This run uses the IHP SG13G2 PDK with a modified .lib file. The gates' delay, capacitance and power values were changed, so the results differ from those of the original IHP SG13G2. The other PDK files (.lef, .gds, wire RC) are unchanged.

$ cat src/rtl/cbrt_param.sv
// Iterative integer cube root: floor(cbrt(x_i)) one result bit per clock, restoring digit method.
// Optional remainder output rem_o = x_i - result^3 when CBRT_REM_EN is defined.
module cbrt_param #(
  parameter int XW = 8
) (
  input  logic                   clk,
  input  logic                   rst,
  input  logic                   start,
  input  logic [XW-1:0]          x_i,
  output logic [(XW+2)/3-1:0]    result,
`ifdef CBRT_REM_EN
  output logic [XW-1:0]          rem_o,
`endif
  output logic                   busy,
  output logic                   done
);

  localparam int RW = (XW + 2) / 3;
  localparam int IW = 3 * RW;
  localparam int YW = 2 * RW;
  localparam int KW = (RW > 1) ? $clog2(RW) : 1;
  // Headroom for the 3q + 6y + 1 sum before it is shifted into place.
  localparam int WW = IW + 4;

  logic [IW-1:0] rem;
  logic [RW-1:0] y;
  logic [YW-1:0] ysq;
  logic [KW-1:0] k;

  logic [RW-1:0] y2, y_nx;
  logic [YW-1:0] q, ysq_nx;
  logic [KW+1:0] s;
  logic [WW-1:0] b, bs;
  logic          take;
  logic [IW-1:0] rem_nx;

  // One digit step: try appending a 1 bit to the root; (2y+1)^3 - (2y)^3 = 12y^2 + 6y + 1.
  always_comb begin
    y2     = y << 1;
    q      = ysq << 2;
    s      = ({2'b00, k} << 1) + {2'b00, k};
    b      = (WW'(q) << 1) + WW'(q) + (WW'(y2) << 1) + WW'(y2) + WW'(1);
    bs     = b << s;
    take   = (WW'(rem) >= bs);
    rem_nx = take ? (rem - bs[IW-1:0]) : rem;
    y_nx   = take ? (y2 | RW'(1)) : y2;
    // (2y+1)^2 = 4y^2 + 4y + 1, kept without a multiplier.
    ysq_nx = take ? (q + (YW'(y2) << 1) + YW'(1)) : q;
  end

`ifdef CBRT_REM_EN
  logic [XW-1:0] rem_out;
  assign rem_o = rem_out;
`endif

  always_ff @(posedge clk or posedge rst) begin
    if (rst) begin
      rem     <= '0;
      y       <= '0;
      ysq     <= '0;
      k       <= '0;
      result  <= '0;
      busy    <= 1'b0;
      done    <= 1'b0;
`ifdef CBRT_REM_EN
      rem_out <= '0;
`endif
    end else begin
      done <= 1'b0;
      if (!busy) begin
        if (start) begin
          rem  <= IW'(x_i);
          y    <= '0;
          ysq  <= '0;
          k    <= KW'(RW - 1);
          busy <= 1'b1;
        end
      end else begin
        rem <= rem_nx;
        y   <= y_nx;
        ysq <= ysq_nx;
        if (k != '0) begin
          k <= k - KW'(1);
        end else begin
          busy    <= 1'b0;
          done    <= 1'b1;
          result  <= y_nx;
`ifdef CBRT_REM_EN
          rem_out <= rem_nx[XW-1:0];
`endif
        end
      end
    end
  end

endmodule

$ cat config.mk
export PLATFORM = ihp-sg13g2
export DESIGN_NAME = cbrt_param
export DESIGN_NICKNAME = d
export VERILOG_FILES = /design/src/rtl/cbrt_param.sv
export SDC_FILE = /design/constraint.sdc
export NUM_CORES = 1
export LEC_CHECK = 0
export BUFFER_PORTS_ARGS = -buffer_cell sg13g2_buf_2
export CORE_MARGIN = 18
export CORE_UTILIZATION = 43
export DETAILED_ROUTE_END_ITERATION = 7
export LIB_FILES = /design/modified/sg13g2_stdcell_typ_1p20V_25C.lib
export PLACE_DENSITY = 0.6
export SYNTH_ARGS = -nofsm -noshare
export SYNTH_HDL_FRONTEND = slang
export SYNTH_SLANG_ARGS = --single-unit
export TNS_END_PERCENT = 10
$ cat constraint.sdc
create_clock -name clk -period 5 [get_ports clk]
set_input_delay 1 -clock clk [delete_from_list [all_inputs] [get_ports clk]]
set_output_delay 1 -clock clk [all_outputs]
set_load 0.02 [all_outputs]
$ cat ihp-sg13g2_excerpts/config.mk
# Some lines of ihp-sg13g2/config.mk
# A value set with ?= is a default, which the design's own settings replace.
export DONT_USE_CELLS += \
sg13g2_lgcp_1 \
sg13g2_sighold \
sg13g2_slgcp_1 \
sg13g2_dfrbp_2
export CORE_MARGIN ?= 17.5
export PLACE_DENSITY ?= 0.65
export MIN_ROUTING_LAYER    ?= Metal2
export MAX_ROUTING_LAYER    ?= Metal5
$ cat ihp-sg13g2_excerpts/tech.lef
# Some lines of ihp-sg13g2/lef/sg13g2_tech.lef
LAYER Metal1
  TYPE ROUTING ;
  DIRECTION HORIZONTAL ;
  PITCH 0.42 ;
  WIDTH 0.16 ;
END Metal1
LAYER Metal2
  TYPE ROUTING ;
  DIRECTION VERTICAL ;
  PITCH 0.48 ;
  WIDTH 0.20 ;
END Metal2
LAYER Metal3
  TYPE ROUTING ;
  DIRECTION HORIZONTAL ;
  PITCH 0.42 ;
  WIDTH 0.20 ;
END Metal3
LAYER Metal4
  TYPE ROUTING ;
  DIRECTION VERTICAL ;
  PITCH 0.48 ;
  WIDTH 0.20 ;
END Metal4
LAYER Metal5
  TYPE ROUTING ;
  DIRECTION HORIZONTAL ;
  PITCH 0.42 ;
  WIDTH 0.20 ;
END Metal5
# Some lines of ihp-sg13g2/lef/sg13g2_stdcell.lef
SITE CoreSite
  CLASS CORE ;
  SIZE 0.48 BY 3.78 ;
END CoreSite
$ cat ihp-sg13g2_excerpts/setRC.tcl
# Some lines of ihp-sg13g2/setRC.tcl
# kohm/um and pF/um, for estimates until the routed wires are extracted.
set_layer_rc -layer Metal2 -resistance 2.53519E-03 -capacitance 1.69121E-04
set_layer_rc -layer Metal3 -resistance 1.54329E-03 -capacitance 1.82832E-04
set_layer_rc -layer Metal4 -resistance 6.31424E-04 -capacitance 1.66454E-04
set_layer_rc -layer Metal5 -resistance 6.84051E-04 -capacitance 8.57431E-05
set_wire_rc -signal -resistance 2.07259E-03 -capacitance 1.73072E-04
set_wire_rc -clock -resistance 2.48603E-03 -capacitance 1.44812E-04
$ cat ihp-sg13g2_excerpts/modified/cells.lib
/* Modified .lib (not the original IHP SG13G2 values) */
/* An excerpt, not the whole library; the values are the modified ones that the flow read. It holds,
   for a selection of cell families, the type with the most total area after synthesis of the first
   run. It also covers part of the worst setup path after layout of the first run. Some of that
   path's arcs have their delay table, with only the index points near the path's slews and loads.
   Of an arc's conditions, only those that set its delay on the path are kept. Further tables are
   examples, with their first few index points only. Everything else is left out. */
/* /design/modified/sg13g2_stdcell_typ_1p20V_25C.lib (modified) */
library (sg13g2_stdcell_typ_1p20V_25C) {
  delay_model : table_lookup;
  capacitive_load_unit (1,pf);
  leakage_power_unit : "1pW";
  time_unit : "1ns";
  voltage_unit : "1V";
  input_threshold_pct_fall : 50;
  input_threshold_pct_rise : 50;
  nom_voltage : 1.2;
  output_threshold_pct_fall : 50;
  output_threshold_pct_rise : 50;
  slew_lower_threshold_pct_fall : 20;
  slew_lower_threshold_pct_rise : 20;
  slew_upper_threshold_pct_fall : 80;
  slew_upper_threshold_pct_rise : 80;
  power_lut_template (POWER_7x7ds1) {
    variable_1 : input_transition_time;
    variable_2 : total_output_net_capacitance;
  }
  lu_table_template (TIMING_DELAY_7x7ds1) {
    variable_1 : input_net_transition;
    variable_2 : total_output_net_capacitance;
  }
  power_lut_template (passive_POWER_7x1ds1) {
    variable_1 : input_transition_time;
  }
  cell (sg13g2_a221oi_1) {
    area : 14.5152;
    pin (Y) {
      direction : "output";
      function : "!((A1*A2)+(B1*B2)+C1)";
      timing () {
        related_pin : "A2";
        timing_sense : negative_unate;
        timing_type : combinational;
        when : "(A1 * B1 * !B2 * !C1)";
        cell_rise (TIMING_DELAY_7x7ds1) {
          index_1 ("0.0186, 0.0966");
          index_2 ("0.0234, 0.039, 0.0648");
          values ( \
            "0.356472, 0.51017, 0.764001", \
            "0.391779, 0.545709, 0.800147" \
          );
        }
      }
      timing () {
        related_pin : "A2";
        timing_sense : negative_unate;
        timing_type : combinational;
        when : "(A1 * !B1 * !B2 * !C1)";
        cell_fall (TIMING_DELAY_7x7ds1) {
          index_1 ("0.0966, 0.174");
          index_2 ("0.001, 0.0234");
          values ( \
            "0.0990006, 0.21578", \
            "0.125523, 0.253204" \
          );
        }
      }
      timing () {
        related_pin : "C1";
        timing_sense : negative_unate;
        timing_type : combinational;
        when : "(A1 * !A2 * !B1 * !B2)";
        cell_fall (TIMING_DELAY_7x7ds1) {
          index_1 ("0.0966, 0.174, 0.3294");
          index_2 ("0.001, 0.0234");
          values ( \
            "0.0562663, 0.137966", \
            "0.0715127, 0.177267", \
            "0.0914231, 0.236551" \
          );
        }
      }
    }
    pin (A1) {
      direction : "input";
      capacitance : 0.00216558;
      rise_capacitance : 0.00214711;
      fall_capacitance : 0.00218405;
    }
    pin (A2) {
      direction : "input";
      capacitance : 0.0021918;
      rise_capacitance : 0.00222705;
      fall_capacitance : 0.00215656;
    }
    pin (B1) {
      direction : "input";
      capacitance : 0.00213491;
      rise_capacitance : 0.00212883;
      fall_capacitance : 0.00214098;
    }
    pin (B2) {
      direction : "input";
      capacitance : 0.00220503;
      rise_capacitance : 0.00225223;
      fall_capacitance : 0.00215784;
    }
    pin (C1) {
      direction : "input";
      capacitance : 0.00208481;
      rise_capacitance : 0.00214136;
      fall_capacitance : 0.00202825;
    }
  }
  cell (sg13g2_a22oi_1) {
    area : 10.8486;
    cell_leakage_power : 94.4282;
    pin (Y) {
      direction : "output";
      function : "!((A1*A2)+(B1*B2))";
    }
    pin (A1) {
      direction : "input";
      capacitance : 0.00226564;
      rise_capacitance : 0.00224882;
      fall_capacitance : 0.00228245;
    }
    pin (A2) {
      direction : "input";
      capacitance : 0.00225985;
      rise_capacitance : 0.00229735;
      fall_capacitance : 0.00222236;
    }
    pin (B1) {
      direction : "input";
      capacitance : 0.00221765;
      rise_capacitance : 0.00231779;
      fall_capacitance : 0.00211751;
    }
    pin (B2) {
      direction : "input";
      capacitance : 0.00220123;
      rise_capacitance : 0.00224752;
      fall_capacitance : 0.00215496;
    }
  }
  cell (sg13g2_and2_1) {
    area : 9.072;
    cell_leakage_power : 83.9421;
    pin (X) {
      direction : "output";
      function : "(A*B)";
      timing () {
        related_pin : "A";
        timing_sense : positive_unate;
        timing_type : combinational;
        cell_rise (TIMING_DELAY_7x7ds1) {
          index_1 ("0.0186, 0.0966, 0.174");
          index_2 ("0.001, 0.0234, 0.039");
          values ( \
            "0.0636456, 0.129679, 0.171634", \
            "0.0945477, 0.161515, 0.203397", \
            "0.114827, 0.182587, 0.224686" \
          );
        }
      }
    }
    pin (A) {
      direction : "input";
      capacitance : 0.00211032;
      rise_capacitance : 0.00211183;
      fall_capacitance : 0.00210881;
    }
    pin (B) {
      direction : "input";
      capacitance : 0.00210498;
      rise_capacitance : 0.00214928;
      fall_capacitance : 0.00206067;
    }
  }
  cell (sg13g2_buf_8) {
    area : 23.5872;
    cell_leakage_power : 748.105;
    pin (X) {
      direction : "output";
      function : "A";
      timing () {
        related_pin : "A";
        timing_sense : positive_unate;
        timing_type : combinational;
        cell_rise (TIMING_DELAY_7x7ds1) {
          index_1 ("0.0186, 0.0966");
          index_2 ("0.001, 0.1872");
          values ( \
            "0.0776599, 0.178908", \
            "0.130213, 0.233096" \
          );
        }
      }
    }
    pin (A) {
      direction : "input";
      capacitance : 0.00796618;
      rise_capacitance : 0.00809923;
      fall_capacitance : 0.00783313;
    }
  }
  cell (sg13g2_dfrbpq_1) {
    area : 48.9888;
    cell_leakage_power : 285.889;
    pin (Q) {
      direction : "output";
      function : "IQ";
      timing () {
        related_pin : "CLK";
        timing_sense : non_unate;
        timing_type : rising_edge;
        cell_rise (TIMING_DELAY_7x7ds1) {
          index_1 ("0.0186, 0.0966");
          index_2 ("0.001, 0.0234, 0.039, 0.0648");
          values ( \
            "0.184448, 0.261436, 0.312549, 0.397356", \
            "0.228782, 0.306448, 0.357698, 0.442082" \
          );
        }
      }
    }
    pin (CLK) {
      direction : "input";
      capacitance : 0.0026035;
      rise_capacitance : 0.00279119;
      fall_capacitance : 0.00238453;
      internal_power () {
        rise_power (passive_POWER_7x1ds1) {
          index_1 ("0.0186, 0.0966");
          values ( \
            "0.0058548, 0.00565007" \
          );
        }
      }
    }
    pin (D) {
      direction : "input";
      capacitance : 0.00133444;
      rise_capacitance : 0.00132496;
      fall_capacitance : 0.00134394;
    }
    pin (RESET_B) {
      direction : "input";
      capacitance : 0.00478146;
      rise_capacitance : 0.00479079;
      fall_capacitance : 0.00477368;
    }
    ff (IQ,IQN) {
      clear : "RESET_B'";
      clocked_on : "CLK";
      next_state : "D";
    }
  }
  cell (sg13g2_inv_1) {
    area : 5.4432;
    cell_leakage_power : 50.4026;
    pin (Y) {
      direction : "output";
      function : "!(A)";
      timing () {
        related_pin : "A";
        timing_sense : negative_unate;
        timing_type : combinational;
        cell_rise (TIMING_DELAY_7x7ds1) {
          index_1 ("0.0186, 0.0966");
          index_2 ("0.001, 0.0234");
          values ( \
            "0.0273511, 0.112913", \
            "0.0529784, 0.169414" \
          );
        }
      }
    }
    pin (A) {
      direction : "input";
      capacitance : 0.00312552;
      rise_capacitance : 0.00318193;
      fall_capacitance : 0.00306912;
    }
  }
  cell (sg13g2_mux2_1) {
    area : 18.144;
    cell_leakage_power : 140.413;
    pin (X) {
      direction : "output";
      function : "(!S*A0)+(S*A1)";
      timing () {
        related_pin : "A0";
        timing_sense : positive_unate;
        timing_type : combinational;
        cell_rise (TIMING_DELAY_7x7ds1) {
          index_1 ("0.0186, 0.0966, 0.174");
          index_2 ("0.001, 0.0234");
          values ( \
            "0.0824283, 0.156109", \
            "0.119481, 0.193509", \
            "0.144695, 0.219655" \
          );
        }
      }
    }
    pin (A0) {
      direction : "input";
      capacitance : 0.00291958;
      rise_capacitance : 0.00296416;
      fall_capacitance : 0.00287498;
    }
    pin (A1) {
      direction : "input";
      capacitance : 0.00302884;
      rise_capacitance : 0.00307325;
      fall_capacitance : 0.00298444;
    }
    pin (S) {
      direction : "input";
      capacitance : 0.00530283;
      rise_capacitance : 0.00535142;
      fall_capacitance : 0.00525423;
    }
  }
  cell (sg13g2_nand2_1) {
    area : 7.2576;
    cell_leakage_power : 78.8082;
    pin (Y) {
      direction : "output";
      function : "!(A*B)";
      timing () {
        related_pin : "A";
        timing_sense : negative_unate;
        timing_type : combinational;
        cell_rise (TIMING_DELAY_7x7ds1) {
          index_1 ("0.0186, 0.0966, 0.174");
          index_2 ("0.001, 0.0234");
          values ( \
            "0.0199918, 0.0764371", \
            "0.0384609, 0.113971", \
            "0.0476778, 0.143711" \
          );
        }
      }
      internal_power () {
        related_pin : "B";
        rise_power (POWER_7x7ds1) {
          index_1 ("0.0186, 0.0966");
          index_2 ("0.001, 0.0234");
          values ( \
            "0.00157288, 0.00169185", \
            "0.00144987, 0.00158208" \
          );
        }
      }
    }
    pin (A) {
      direction : "input";
      capacitance : 0.00227988;
      rise_capacitance : 0.00231284;
      fall_capacitance : 0.00224693;
    }
    pin (B) {
      direction : "input";
      capacitance : 0.00235271;
      rise_capacitance : 0.00244586;
      fall_capacitance : 0.00225956;
    }
  }
  cell (sg13g2_nor2_1) {
    area : 7.2576;
    cell_leakage_power : 94.5328;
    pin (Y) {
      direction : "output";
      function : "!(A+B)";
      internal_power () {
        related_pin : "B";
        rise_power (POWER_7x7ds1) {
          index_1 ("0.0186, 0.0966");
          index_2 ("0.001, 0.0234, 0.039");
          values ( \
            "0.00122381, 0.00145271, 0.00145408", \
            "0.0011781, 0.00131394, 0.0013334" \
          );
        }
      }
    }
    pin (A) {
      direction : "input";
      capacitance : 0.00297987;
      rise_capacitance : 0.00295194;
      fall_capacitance : 0.0030078;
    }
    pin (B) {
      direction : "input";
      capacitance : 0.00286068;
      rise_capacitance : 0.00293291;
      fall_capacitance : 0.00278843;
    }
  }
  cell (sg13g2_nor2b_1) {
    area : 9.072;
    pin (Y) {
      direction : "output";
      function : "!(A+!B_N)";
      timing () {
        related_pin : "B_N";
        timing_sense : positive_unate;
        timing_type : combinational;
        cell_rise (TIMING_DELAY_7x7ds1) {
          index_1 ("0.0186, 0.0966, 0.174");
          index_2 ("0.001, 0.0234");
          values ( \
            "0.0884254, 0.249935", \
            "0.129678, 0.291492", \
            "0.156196, 0.318233" \
          );
        }
      }
    }
    pin (A) {
      direction : "input";
      capacitance : 0.00286501;
      rise_capacitance : 0.00293743;
      fall_capacitance : 0.00279259;
    }
    pin (B_N) {
      direction : "input";
      capacitance : 0.00222061;
      rise_capacitance : 0.00225021;
      fall_capacitance : 0.00219103;
    }
  }
  cell (sg13g2_o21ai_1) {
    area : 9.072;
    cell_leakage_power : 125.374;
    pin (Y) {
      direction : "output";
      function : "!((A1+A2)*B1)";
      timing () {
        related_pin : "A1";
        timing_sense : negative_unate;
        timing_type : combinational;
        cell_fall (TIMING_DELAY_7x7ds1) {
          index_1 ("0.174, 0.3294, 0.6408");
          index_2 ("0.001, 0.0234");
          values ( \
            "0.126739, 0.29088", \
            "0.157173, 0.358914", \
            "0.194005, 0.463126" \
          );
        }
      }
    }
    pin (A1) {
      direction : "input";
      capacitance : 0.00242752;
      rise_capacitance : 0.00249421;
      fall_capacitance : 0.00236082;
    }
    pin (A2) {
      direction : "input";
      capacitance : 0.00240523;
      rise_capacitance : 0.00253983;
      fall_capacitance : 0.00227064;
    }
    pin (B1) {
      direction : "input";
      capacitance : 0.00231093;
      rise_capacitance : 0.00237573;
      fall_capacitance : 0.00224614;
    }
  }
  cell (sg13g2_or2_1) {
    area : 9.072;
    cell_leakage_power : 109.15;
    pin (X) {
      direction : "output";
      function : "(A+B)";
      timing () {
        related_pin : "A";
        timing_sense : positive_unate;
        timing_type : combinational;
        cell_rise (TIMING_DELAY_7x7ds1) {
          index_1 ("0.0186, 0.0966");
          index_2 ("0.001, 0.0234");
          values ( \
            "0.05073, 0.110107", \
            "0.0841774, 0.144025" \
          );
        }
      }
    }
    pin (A) {
      direction : "input";
      capacitance : 0.00239469;
      rise_capacitance : 0.00238552;
      fall_capacitance : 0.00240384;
    }
    pin (B) {
      direction : "input";
      capacitance : 0.00222821;
      rise_capacitance : 0.00227849;
      fall_capacitance : 0.00217791;
    }
  }
  cell (sg13g2_xnor2_1) {
    area : 14.5152;
    cell_leakage_power : 109.07;
    pin (Y) {
      direction : "output";
      function : "!(A^B)";
      timing () {
        related_pin : "B";
        timing_sense : non_unate;
        timing_type : combinational;
        cell_rise (TIMING_DELAY_7x7ds1) {
          index_1 ("0.0966, 0.174, 0.3294");
          index_2 ("0.001, 0.0234");
          values ( \
            "0.110141, 0.315686", \
            "0.136053, 0.365726", \
            "0.171124, 0.453327" \
          );
        }
      }
    }
    pin (A) {
      direction : "input";
      capacitance : 0.00618397;
      rise_capacitance : 0.00622048;
      fall_capacitance : 0.00614746;
    }
    pin (B) {
      direction : "input";
      capacitance : 0.00559714;
      rise_capacitance : 0.00562057;
      fall_capacitance : 0.00557371;
    }
  }
}
# results with the modified .lib
# Word level (Yosys, flattened, before mapping)
# Index checks and enable logic that the tools add are counted.
# totals
reg_bits	22
elab_cells	43
in_bits	11
out_inout_bits	5
# op_classes
n_bitwise	1
eq_ne	2
n_reduce_logical	5
shift	1
magnitude_cmp	1
addsub	9
mux	17
# ops
operator	n
$mux W9	3
$ge A9 B13 Y1	1
$shl A11 B4 Y13	1
$mux W4	3
$add A10 B1 Y11 const B	1
$add A9 B3 Y10	1
$mux W2	5
$add A8 B4 Y9	1
$sub A9 B9 Y9	1
$add A7 B6 Y8	1
$mux W1	6
$reduce_and A2 Y1	3
$add A3 B2 Y4	1
$add A4 B1 Y4 const B	1
$add A4 B4 Y4	1
$ne A2 B1 Y1 const B	2
$reduce_bool A2 Y1	2
$sub A2 B1 Y2 const B	1
$not A1 Y1	1

# Longest topological paths before layout
# Gate-level depths: netlist of the first run.
# logic_depth
depth_word	8
depth_mapped	11
ltp_nobuf	9

# Worst setup path before layout of the first run
# OpenSTA, ideal clock, no wires.
# synth_path
path_kind	reg2reg
from	register ysq[2]
to	register rem[5]
setup_time_ps	138
required_time_ps	4862
slack_ps	3067
arrival_ps	1794
stages_incl_launch_ff	11
period_less_slack_ps	1933
n_path_buf	1
path_cell_list	dfrbpq_1 nor2b_1 xnor2_1 a221oi_1 a221oi_1 buf_2 o21ai_1 nor3_2 nor4_1 mux2_1 nand2_1
# synth_via
elab_chain_len	8
word_cells_on_any_way	11
cone_classes	add/sub: 5; order compare: 1; eq/ne: 1; shift: 1; mux: 2; reduce/logical: 1
# synth_rtl
element	line	source
from (decl)	27	logic [YW-1:0] ysq;
from (signal assigned)	81	ysq <= ysq_nx;
$add A7 B6 Y8 *	42	b = (WW'(q) << 1) + WW'(q) + (WW'(y2) << 1) + WW'(y2) + WW'(1);
$add A8 B4 Y9 *	42	
$add A9 B3 Y10 *	42	
$add A10 B1 Y11 *	42	
$shl A11 B4 Y13 *	43	bs = b << s;
$ge A9 B13 Y1 or $sub A9 B9 Y9 (tied branches)	44, 45	
$ne A2 B1 Y1 (no line) or $mux W9 (tied branches)	n/a	
$reduce_and A2 Y1 (no line) or $mux W9 (tied branches)	n/a	
to (signal assigned)	72	rem <= IW'(x_i);
to (signal assigned)	79	rem <= rem_nx;
to (decl)	25	logic [IW-1:0] rem;
# Every way passes the cells marked *; elsewhere a longest branch is shown, timed or not. The select of a mux whose other input is x is not followed.
# A chain may end at the register's enable or synchronous reset.

# Worst setup path after layout of the first run
# layout_path
from	register ysq[2]
to	register rem[0]
# The elaborated chain is that of the path after synthesis.

# Cells and area after synthesis of the first run, for the excerpt's cell types
# synth_cells_by_type
cell	n	area_um2
dfrbpq_1	20	979.8
nand2_1	21	152.4
nor2_1	20	145.2
o21ai_1	16	145.2
inv_1	22	119.8
a22oi_1	11	119.3
a221oi_1	8	116.1
mux2_1	4	72.6
nor2b_1	8	72.6
xnor2_1	4	58.1
buf_8	2	47.2
and2_1	4	36.3
or2_1	4	36.3
other types (16)	64	691.3
all cells	208	2791.9

# Cell delays on the worst setup path of the routed design of the first run
# Loads are pin plus wire capacitance. Wire resistance can move a delay away from a plain table lookup.
# layout_launch
path_kind	reg2reg
launch_clk_at_ns	0.2705
# layout_arcs
cell	arc	edges	input_wire_delay_ns	in_slew_ns	load_pF	arc_delay_ns	out_arrival_ns
dfrbpq_1	CLK -> Q	rise -> rise	0.0000	0.0563	0.0265	0.2933	0.5638
nor2b_1	B_N -> Y	rise -> rise	0.0003	0.1338	0.0087	0.1982	0.7622
xnor2_1	B -> Y	rise -> rise	0.0001	0.1263	0.0136	0.2409	1.0032
a221oi_1	C1 -> Y	rise -> fall	0.0002	0.2156	0.0027	0.0858	1.0891
a221oi_1	A2 -> Y	fall -> rise	0.0000	0.0913	0.0294	0.4478	1.5369
o21ai_1	A1 -> Y	rise -> fall	0.0005	0.4672	0.0159	0.3276	1.8650
nor3_2	C -> Y	fall -> rise	0.0002	0.2345	0.0350	0.3358	2.2010
nor2_1	B -> Y	rise -> fall	0.0006	0.3307	0.0148	0.1888	2.3904
o21ai_1	A2 -> Y	fall -> rise	0.0001	0.1431	0.0039	0.1728	2.5633
a221oi_1	A2 -> Y	rise -> fall	0.0000	0.1293	0.0030	0.1208	2.6842
# layout_capture
arrival_ns	2.6842
required_time_ns	5.1248
slack_ns	2.4406

# results with the modified .lib
==> results of run 1 <==
==> registers in the layout (all words and copies together), names as in the netlist <==
| name | cells |
|---|---|
| busy | 1 |
| y | 2 |
| rem | 9 |
| done | 1 |
| result | 3 |
| ysq | 2 |
| k | 2 |
==> cell families after synthesis <==
group / after synthesis / synth area share
and+or+nand+nor: 95 / 0.305
AOI/OAI and AO/OA: 49 / 0.190
buffers and inverters: 32 / 0.0864
DFF: 20 / 0.351
xor gates and xnor gates: 8 / 0.0416
muxes: 4 / 0.0260
==> cell type report <==
cell class,instances,area share
multi-input cells,156,0.528
repair buffers,26,0.0725
inverters,23,0.0463
clock buffers,5,0.0244
flip-flops and latches,20,0.329
==> path summary, 6_finish.rpt <==
kind	to	from	slack, ps
setup / recovery	rem[0]	ysq[2]	2440
hold / removal	result[2]	result[2]	350
setup reg to reg	rem[0]	ysq[2]	2440
hold reg to reg	result[2]	result[2]	350
max in group asynchronous	rem[5]	rst	3410
min in group asynchronous	y[1]	rst	1170
==> per-stage QoR <==
step	setup WS [ps]	power (mW)	instance area (um^2)
CTS	2460	0.701	2980
detailed placement	2510	0.639	2900
global placement	2630	0.629	2900
floorplan	3070	0.531	2790
finish	2440	0.701	2980
global route	2130	0.779	2980
==> where the power goes <==
group / internal [mW] / switching (mW)
registers: 0.167 / 0.0421
logic: 0.149 / 0.286
clock network: 0.0220 / 0.0347
total: 0.338 / 0.363
==> layer usage <==
layer   share of wire  GRT usage
Metal2           0.51      0.150
Metal3           0.44     0.0891
Metal4          0.053          0
Metal5              0          0
==> tightest hold or removal path, stage by stage (launching register included) <==
cell	delay, ps
dfrbpq_1	220
nand2_1	30
o21ai_1	50
==> synthesized netlist by cell type, types with 6 or more instances <==
cell type / count / share of area
a21o_1: 6 / 0.027
a21oi_1: 8 / 0.026
a221oi_1: 8 / 0.042
a22oi_1: 11 / 0.043
dfrbpq_1: 20 / 0.35
inv_1: 22 / 0.043
nand2_1: 21 / 0.055
nor2_1: 20 / 0.052
nor2b_1: 8 / 0.026
nor3_1: 10 / 0.032
nor4_1: 7 / 0.027
o21ai_1: 16 / 0.052
==> cells in the final DEF (no fill, tap or decap) <==
cell,count
a21o_1,6
a21oi_1,8
a221oi_1,8
a22oi_1,11
and2_1,4
and3_1,1
and4_1,2
buf_1,11
buf_2,15
buf_4,5
dfrbpq_1,20
inv_1,22
inv_8,1
mux2_1,4
nand2_1,21
nand2b_1,4
nand3_1,4
nand3b_1,3
nand4_1,3
nor2_1,20
nor2b_1,8
nor2b_2,2
nor3_1,10
nor3_2,2
nor4_1,7
o21ai_1,16
or2_1,4
xnor2_1,4
xor2_1,4
==> results.md, run 1 <==
- Status: completed
- # hold bufs at CTS: 0
- Cells after Synth: 208
- Synth warn: 1
- Fin crit share: 0.512
- # DRC: 0
- Worst path depth: 9
- Post-synth top flop: dfrbpq_1
- CTS resizes: 0
- Post-CTS Setup Bufs: 0
- CTS Buf Count: 5
- Global-route wire length before repair: 8970 um
- Initial Util: 0.439
- ANT cells: 0
- Clock-pin slew on the worst setup and hold paths: 60 ps
- IO Pins: 16
- Fin Hold WS: 346 ps
- Clk_skew: 7.11 ps
- Worst relative slew slack: 0.814
- Layout area overhead: 6.63%
- Buffer levels on the longest clock path: 2
- Avg Cell Area, Syn: 13.4 um^2
- Vias in the first global route: 1501
- Routed Antenna Nets: 0
- Final max-slew violation count: 0
- FP Rows: 21
- Metal2 Wirelength: 2720 um
- Critical Path RT: 5120 ps
- TritonCTS clock tree: built
- Placeable Area: 6360 um^2
- Max rail drop VDD: 3.01 mV
- Worst-margin pin slew: 467 ps
- CP bufs+invs: 0
- Tap cells: 0
- Metal3 wire len: 2380 um
- Iteration count of the initial detailed-routing pass: 4
- Die height: 117 um
- Util after Layout: 0.468
- Crit-path cells: nor2b_1, xnor2_1, a221oi_1, a221oi_1, o21ai_1, nor3_2, nor2_1, o21ai_1, a221oi_1
- Die width: 117 um
- Placed cells: 225
- Hold WC Path Type: flop to flop
- Crit end category: flop
- DRT iter0 DRCs: 153
- Die area: 13600 um^2
- DP HPWL: 4210 um
- Fraction of layout cells with a size suffix above 1: 0.109
- Via count: 1555
- Pin count of the biggest net entering global routing: 9
- Final Hold Fails: 0
- Unrepaired setup endpoints after global routing: false
- Fill cells: 417
- CTS sink cnt: 20
- Total GRT Usage: 0.0577
- R2R depth: 9
- CP max-delay cell: a221oi_1
- Critical path type: flop to flop
- Mapped Area: 2790 um^2
- Routability Congestion: 0.464
- # H-tree levels: 2
- Hold path cells: 2
- Gr ovfl total: 0
- WL final: 5390 um
- Max-fanout violation count: 0
- Clock root buffer: buf_4
- Crit-path max cell delay: 450 ps
- Multi-input gate area: 1570 um^2
- Nets: 243
- Post-synthesis sequential area ratio: 0.351
- Metal4 wire len: 286 um
- Drt wl/cell: 23.4 um
- Drt via density: 6.76
- Max-cap viol count: 0
- Final std cells w/o fill: 230
- Largest delay contributor family on the critical path: compound AO/OA/AOI/OAI gates
- Yosys cell types: 29
- Final setup TNS: 0 ps
- FF/Latch Area: 980 um^2
- CP Data Arrival Time: 2680 ps
- Clock Latency Late Sink: 270 ps
- Worst Path Max Fanout: 7
- Power Density: 235 nW/um^2
- FF+latch count, synth: 20
- Max Clk Rate: 391 MHz
- Syn_nets: 219
- Fin crit period: 2560 ps
- Port buffer count: 15
- Most common cell on crit path: a221oi_1
- Initial antenna violation count: 0
- LEAKAGE: 190 nW
- Worst Setup Start Kind: flop
- Finish-stage setup viols: 0
No activity file was read; power rests on OpenSTA's default activity.
==> inputs of run 2 (changes only) <==
--- a/config.mk
+++ b/config.mk
@@ -5,12 +5,13 @@
 export SDC_FILE = /design/constraint.sdc
 export NUM_CORES = 1
 export LEC_CHECK = 0
+export ABC_AREA = 1
 export BUFFER_PORTS_ARGS = -buffer_cell sg13g2_buf_2
 export CORE_MARGIN = 18
 export CORE_UTILIZATION = 43
 export DETAILED_ROUTE_END_ITERATION = 7
 export LIB_FILES = /design/modified/sg13g2_stdcell_typ_1p20V_25C.lib
-export PLACE_DENSITY = 0.6
+export PLACE_DENSITY = 0.63
 export SYNTH_ARGS = -nofsm -noshare
 export SYNTH_HDL_FRONTEND = slang
 export SYNTH_SLANG_ARGS = --single-unit
==> constraint.sdc (replaced) <==
create_clock -name clk -period 2.2 [get_ports clk]
set_input_delay 0.44 -clock clk [delete_from_list [all_inputs] [get_ports clk]]
set_output_delay 0.44 -clock clk [all_outputs]
set_load 0.02 [all_outputs]
# results with the modified .lib
==> run 2 against run 1 <==
Net effect:
- synthesized cell count is 1.4% lower
- cell count is 0.43% lower
- synthesized area is 8.2% lower
- global-route usage is 0.59 points lower
- die area is 5.7% lower
- maximum frequency is 31% higher
- first-iteration DRC count is 50% lower
- critical path type unchanged
- highest routed layer unchanged
==> results.md, run 2 <==
- Status: completed
- IO Pins: 16 (unchanged)
- Max-fanout violation count: 0 (unchanged)
- Final setup TNS: 0 ps (unchanged)
- Die width: 113 um (-2.9%)
- Routability Congestion: 0.470 (+1.3%)
- WL final: 4460 um (-17%)
- TritonCTS clock tree: built
- Count leader, synth: nand2_1
- # H-tree levels: 2 (unchanged)
- Synth warn: 1 (unchanged)
- Worst Hold Path EP: ysq[3]
- Most common cell on crit path: nand2_2
- Clock root buffer: buf_4
- Worst relative slew slack: 0.879 (+0.0655)
- Vias in the first global route: 1265 (-16%)
- Fin crit share: 0.888 (+0.376)
- Pin count of the biggest net entering global routing: 9 (unchanged)
- Via count: 1299 (-16%)
- CTS Buf Count: 5 (unchanged)
- Post-CTS Setup Bufs: 0 (unchanged)
- Area share of the largest cell type after synthesis: 0.382 (+0.0312)
- Multi-input gate area: 1370 um^2 (-13%)
- Final max-slew violation count: 0 (unchanged)
- R2R Path Start: ysq[2]
- Clk_skew: 10.8 ps (+3.67 ps)
- DP HPWL: 3480 um (-17%)
- Clock Latency Late Sink: 280 ps (about the same)
- Gr ovfl total: 0 (unchanged)
- Drt wl/cell: 19.5 um (-17%)
- CTS sink cnt: 20 (unchanged)
- Yosys cell types: 23 (-21%)
- Iteration count of the initial detailed-routing pass: 4 (unchanged)
- Max-cap viol count: 0 (unchanged)
- Fin crit period: 1950 ps (-605 ps)
- Cell Area, Placed: 2680 um^2 (-7.7%)
- Worst reg2reg path endpoint: y[0]
- ANT cells: 0 (unchanged)
- Commonest non-fill, non-tap cells in the layout: nand2_1 (68), nand3_1 (22), o21ai_1 (20)
- Mapped Area: 2560 um^2 (-8.2%)
- Worst-margin pin slew: 303 ps (-164 ps)
- Fraction of layout cells with a size suffix above 1: 0.162 (+0.0529)
- Layout area overhead: 7.71%
- Worst Setup Start Kind: flop
- Global-route wire length before repair: 7270 um (-19%)
- Cells after Synth: 205 (-1.4%)
- FF/Latch Area: 982 um^2 (+0.19%)
- Worst Path Max Fanout: 8 (+1)
- CP max-delay cell: xor2_1
- FF+latch count, synth: 20 (unchanged)
- # DRC: 0 (unchanged)
- Critical Path RT: 2320 ps (-2800 ps)
- R2R Setup Slk: 250 ps (-2190 ps)
- Top flop regs: rem x9, result x3
- Largest Register: rem
- Initial antenna violation count: 0 (unchanged)
- Tap cells: 0 (unchanged)
- Routed Antenna Nets: 0 (unchanged)
- Nets: 242 (-0.41%)
- Drt via density: 5.67 (-16%)
- Die height: 113 um (-2.9%)
- Crit end category: flop
- FP Rows: 20 (-4.8%)
- Max Clk Rate: 512 MHz (+31%)
- Crit-path cells: inv_1, o21ai_1, nand2_1, inv_2, o21ai_1, xor2_1, nand2_2, nand2_1, nand2_2, nand2_2, nand2_2, nand2_1, nand3_1, buf_1, o21ai_1
- Fin area: 2760 um^2 (-7.3%)
- Crit-path max cell delay: 290 ps (-160 ps)
- Unrepaired setup endpoints after global routing: false
- R2R depth: 15 (+6)
- Syn_nets: 216 (-1.4%)
- Post-synthesis sequential area ratio: 0.382 (+0.0312)
- Post-synth top area cell: dfrbpq_1
- Die area: 12800 um^2 (-5.7%)
- Util after Layout: 0.476 (+0.00770)
- Hold Crit Start: ysq[3]
- Hold WC Path Type: flop to flop
- Top cells by area, synth: dfrbpq_1 (38%), nand2_1 (20%), nand3_1 (7.8%), o21ai_1 (7.1%), inv_1 (4.0%)
- Port buffer count: 15 (unchanged)
- Critical path type: flop to flop
- CP Data Arrival Time: 2070 ps (-610 ps)
- Largest register FFs: 9 (unchanged)
- Avg Cell Area, Syn: 12.5 um^2 (-6.8%)
- Initial Util: 0.442 (+0.00273)
- Total GRT Usage: 0.0518 (-0.00589)
- Post-synth top flop: dfrbpq_1
- Finish-stage setup viols: 0 (unchanged)
- Hold path cells: 2 (unchanged)
- Final Hold Fails: 0 (unchanged)
- DRT iter0 DRCs: 76 (-50%)
- Post-synth top cells: nand2_1 (69), nand3_1 (22), dfrbpq_1 (20), o21ai_1 (20), inv_1 (19)
- Placeable Area: 5810 um^2 (-8.8%)
- Clock-pin slew on the worst setup and hold paths: 60 ps (about the same)
- Fill cells: 387 (-7.2%)
- Most common cell after layout, fill and taps aside: nand2_1
- Buffer levels on the longest clock path: 2 (unchanged)
[run 2: layout make-up]
class | instances | share of cell area
sequential | 20 | 0.355
clock buffer | 5 | 0.0263
inverter | 22 | 0.0453
timing repair buffer | 25 | 0.0762
multi-input combinational | 157 | 0.497
[run 2: how the worst max path moves through the flow]
stage	startpoint	cells past startpoint	slack, ps	endpoint
after floorplan	y[0]	16	580	y[0]
after global placement	y[0]	21	140	rem[1]
after detailed placement	y[0]	21	120	rem[0]
after CTS	y[0]	21	70	rem[1]
after global routing	ysq[2]	17	0.5	rem[1]
final	ysq[2]	15	250	y[0]
[run 2: cells by family after synthesis]
group,synth area share
AOI/OAI and AO/OA,0.102
xor gates and xnor gates,0.0453
buffers and inverters,0.0842
DFF,0.382
and+or+nand+nor,0.386
[run 2: per-layer routing]
| layer | wire length [um] | vias to the layer above | global-route usage |
|---|---|---|---|
| Metal5 | 0 | - | 0 |
| Metal3 | 1920 | 27 | 0.0811 |
| Metal4 | 117 | 0 | 0 |
| Metal1 | - | 710 | - |
| Metal2 | 2420 | 562 | 0.132 |
[run 2: critical path, delay by kind of cell, from the launching register on]
| family | cells | cell delay [ps] |
|---|---|---|
| AOI/OAI and AO/OA | 3 | 400 |
| xor gates and xnor gates | 1 | 290 |
| and+or+nand+nor | 8 | 490 |
| DFF | 1 | 240 |
| buffers and inverters | 3 | 390 |
[run 2: per-stage QoR]
stage,hold WS [ps],worst slack [ps],std cells
floorplan,301,580,205
global placement,322,141,224
detailed placement,323,121,224
CTS,342,71.7,229
global route,363,0.459,229
finish,341,246,229
[run 2: repair_timing]
| item | in CTS | in global routing |
|---|---|---|
| setup endpoints to repair | 0 | 8 |
| gates resized for setup | 0 | 3 |
| hold buffers | 0 | 0 |
Power of run 2 is not shown: default switching activity piles up to over one toggle a cycle in this logic, so the estimate is an artifact.
==> inputs of run 3 (changes only) <==
--- a/config.mk
+++ b/config.mk
@@ -5,7 +5,6 @@
 export SDC_FILE = /design/constraint.sdc
 export NUM_CORES = 1
 export LEC_CHECK = 0
-export ABC_AREA = 1
 export BUFFER_PORTS_ARGS = -buffer_cell sg13g2_buf_2
 export CORE_MARGIN = 18
 export CORE_UTILIZATION = 43
# results with the modified .lib
==> run 3 against run 2 <==
Net effect:
- non-clock buffer count up 17
- cell count up 7.4%
- sequential share of layout area shrank 4.5 points
- via count grew 19%
- clock-buffer cell count unchanged
- critical path depth down 4
- die area is 6.0% higher
- sequential cell count did not move
- setup slack got worse by 190 ps
- cell area grew 15%
- critical path type unchanged
- highest routed layer unchanged
==> results.md, run 3 (same netlist as run 1, synthesis figures left out) <==
- Hold path cells: 2 (unchanged)
- Metal4 wire len: 165 um (+41%)
- Max rail drop VDD: 5.37 mV
- Gr ovfl total: 0 (unchanged)
- Setup crit start: k[0]
- Fin crit period: 2140 ps (+190 ps)
- ANT cells: 0 (unchanged)
- Crit end category: flop
- Largest Register: rem
- Clock Latency Late Sink: 270 ps (about the same)
- Die width: 117 um (+3.0%)
- Via count: 1541 (+19%)
- WL final: 5410 um (+21%)
- Port buffer count: 15 (unchanged)
- Total GRT Usage: 0.0571 (+0.00537)
- Crit-path max cell delay: 290 ps (about the same)
- Hold WC Path Type: flop to flop
- DRT iter0 DRCs: 102 (+34%)
- Iteration count of the initial detailed-routing pass: 4 (unchanged)
- Worst reg2reg path endpoint: rem[4]
- Largest register FFs: 9 (unchanged)
- Power Density: 529 nW/um^2
- Worst-margin pin slew: 441 ps (+138 ps)
- R2R depth: 11 (-4)
- Switch share: 0.511
- Status: completed
- FP Rows: 21 (+5.0%)
- Clock-pin slew on the worst setup and hold paths: 60 ps (about the same)
- Critical Path RT: 2340 ps (+20 ps)
- Buffer levels on the longest clock path: 2 (unchanged)
- Max-fanout violation count: 0 (unchanged)
- # H-tree levels: 2 (unchanged)
- CP bufs+invs: 2 (-1)
- Pint: 819 uW
- Drt wl/cell: 22.0 um (+13%)
- CTS sink cnt: 20 (unchanged)
- CP max-delay cell: dfrbpq_2
- Initial Util: 0.439 (-0.00273)
- Placeable Area: 6360 um^2 (+9.6%)
- Util after Layout: 0.498 (+0.0220)
- DR top layer: Metal4
- Routability Congestion: 0.454 (-3.3%)
- Nets: 259 (+7.0%)
- Pin count of the biggest net entering global routing: 9 (unchanged)
- DP HPWL: 4280 um (+23%)
- Max-cap viol count: 0 (unchanged)
- Worst Path Max Fanout: 8 (unchanged)
- R2R Path Start: k[0]
- Layout area overhead: 13.4%
- Finish-stage setup viols: 0 (unchanged)
- Largest delay contributor family on the critical path: simple AND/OR/NAND/NOR gates
- Global-route wire length before repair: 8780 um (+21%)
- TritonCTS clock tree: built
- Metal2 Wirelength: 2880 um (+19%)
- Final max-slew violation count: 0 (unchanged)
- Routed Antenna Nets: 0 (unchanged)
- Reg power frac: 0.292
- Critical path type: flop to flop
- CTS Buf Count: 5 (unchanged)
- Fin crit share: 0.975 (+0.0866)
- Clk_skew: 2.24 ps (-8.53 ps)
- Final Hold Fails: 0 (unchanged)
- Unrepaired setup endpoints after global routing: true
- Clock root buffer: buf_4
- Worst relative slew slack: 0.824 (-0.0550)
- Crit-path cells: buf_8, nor2b_1, a21o_1, a21o_1, nand3b_1, o21ai_1, nor3_2, buf_1, nor4_1, a22oi_1, nor2b_1
- R2R Setup Slk: 60 ps (-190 ps)
- # DRC: 0 (unchanged)
- Drt via density: 6.26 (+10%)
- Placed cells: 235 (+4.9%)
- Worst path depth: 11 (-4)
- Commonest non-fill, non-tap cells in the layout: inv_1 (22), nand2_1 (21), buf_1 (21)
- Die area: 13600 um^2 (+6.0%)
- Initial antenna violation count: 0 (unchanged)
- IO Pins: 16 (unchanged)
- Hold Crit Start: result[2]
- Max Clk Rate: 466 MHz (-8.9%)
- Comb pwr share: 0.632
- Clock share of power: 0.076
- CP Data Arrival Time: 2280 ps (+210 ps)
- Top flop regs: rem x9, result x3
- Tap cells: 0 (unchanged)
- LEAKAGE: 182 nW
- Vias in the first global route: 1493 (+18%)
- Sw Pwr: 857 uW
- Worst Setup Start Kind: flop
- Total power: 1.68 mW
- Final std cells w/o fill: 246 (+7.4%)
- Most common cell after layout, fill and taps aside: inv_1
- Worst Hold Path EP: result[2]
- Die height: 117 um (+3.0%)
- Metal3 wire len: 2370 um (+23%)
- Fraction of layout cells with a size suffix above 1: 0.159 (-0.00304)
run 3: worst min-delay path, cell delays in order, from the launching register on:
cell and delay, ps:
dfrbpq_1 220, nand2_1 30, o21ai_1 50
run 3: timing repair:
item                                    in CTS  in global routing
hold buffers                                 0                  0
setup buffers                                2                  4
endpoints found under the setup margin       4                 12
pin swaps                                    2                  2
resized for setup                            1                 11
run 3: power groups by stage:
| stage | clock network [mW] | registers [mW] | logic (mW) |
|---|---|---|---|
| finish | 0.127 | 0.489 | 1.06 |
| global route | 0.147 | 0.508 | 1.20 |
| CTS | 0.130 | 0.487 | 1.00 |
| detailed placement | 0 | 0.491 | 0.976 |
| global placement | 0 | 0.490 | 0.970 |
| floorplan | 0 | 0.461 | 0.746 |
run 3: stage by stage:
| step | cell area [um^2] | worst slack, ps | hold WS [ps] | setup TNS [ps] |
|---|---|---|---|---|
| 2_1_floorplan | 2790 | 267 | 349 | 0 |
| 3_3_place_gp | 2980 | 22.9 | 320 | 0 |
| 4_1_cts | 3070 | 40.4 | 342 | 0 |
| 6_report | 3170 | 55.6 | 335 | 0 |
| 5_1_grt | 3170 | -82.1 | 359 | -174 |
| 3_5_place_dp | 2980 | -2.49 | 324 | -2.49 |
run 3: cell type report:
class / instances / area, um^2
Sequential cell: 20 / 983
Inverter: 23 / 138
Clock buffer: 5 / 72.6
Fill cell: 404 / 3200
Timing Repair Buffer: 42 / 357
Multi-Input combinational cell: 156 / 1610
run 3: worst max path at each step:
stage | to | slack [ps]
2_1_floorplan | rem[5] | 270
3_3_place_gp | rem[0] | 20
3_5_place_dp | rem[0] | -2
4_1_cts | rem[7] | 40
5_1_grt | rem[4] | -80
6_report | rem[4] | 60
run 3: per-layer routing:
| layer | GRT usage | vias to the layer above |
|---|---|---|
| Metal3 | 0.0896 | 34 |
| Metal1 | - | 818 |
| Metal2 | 0.146 | 689 |
| Metal4 | 0 | 0 |
| Metal5 | 0 | - |
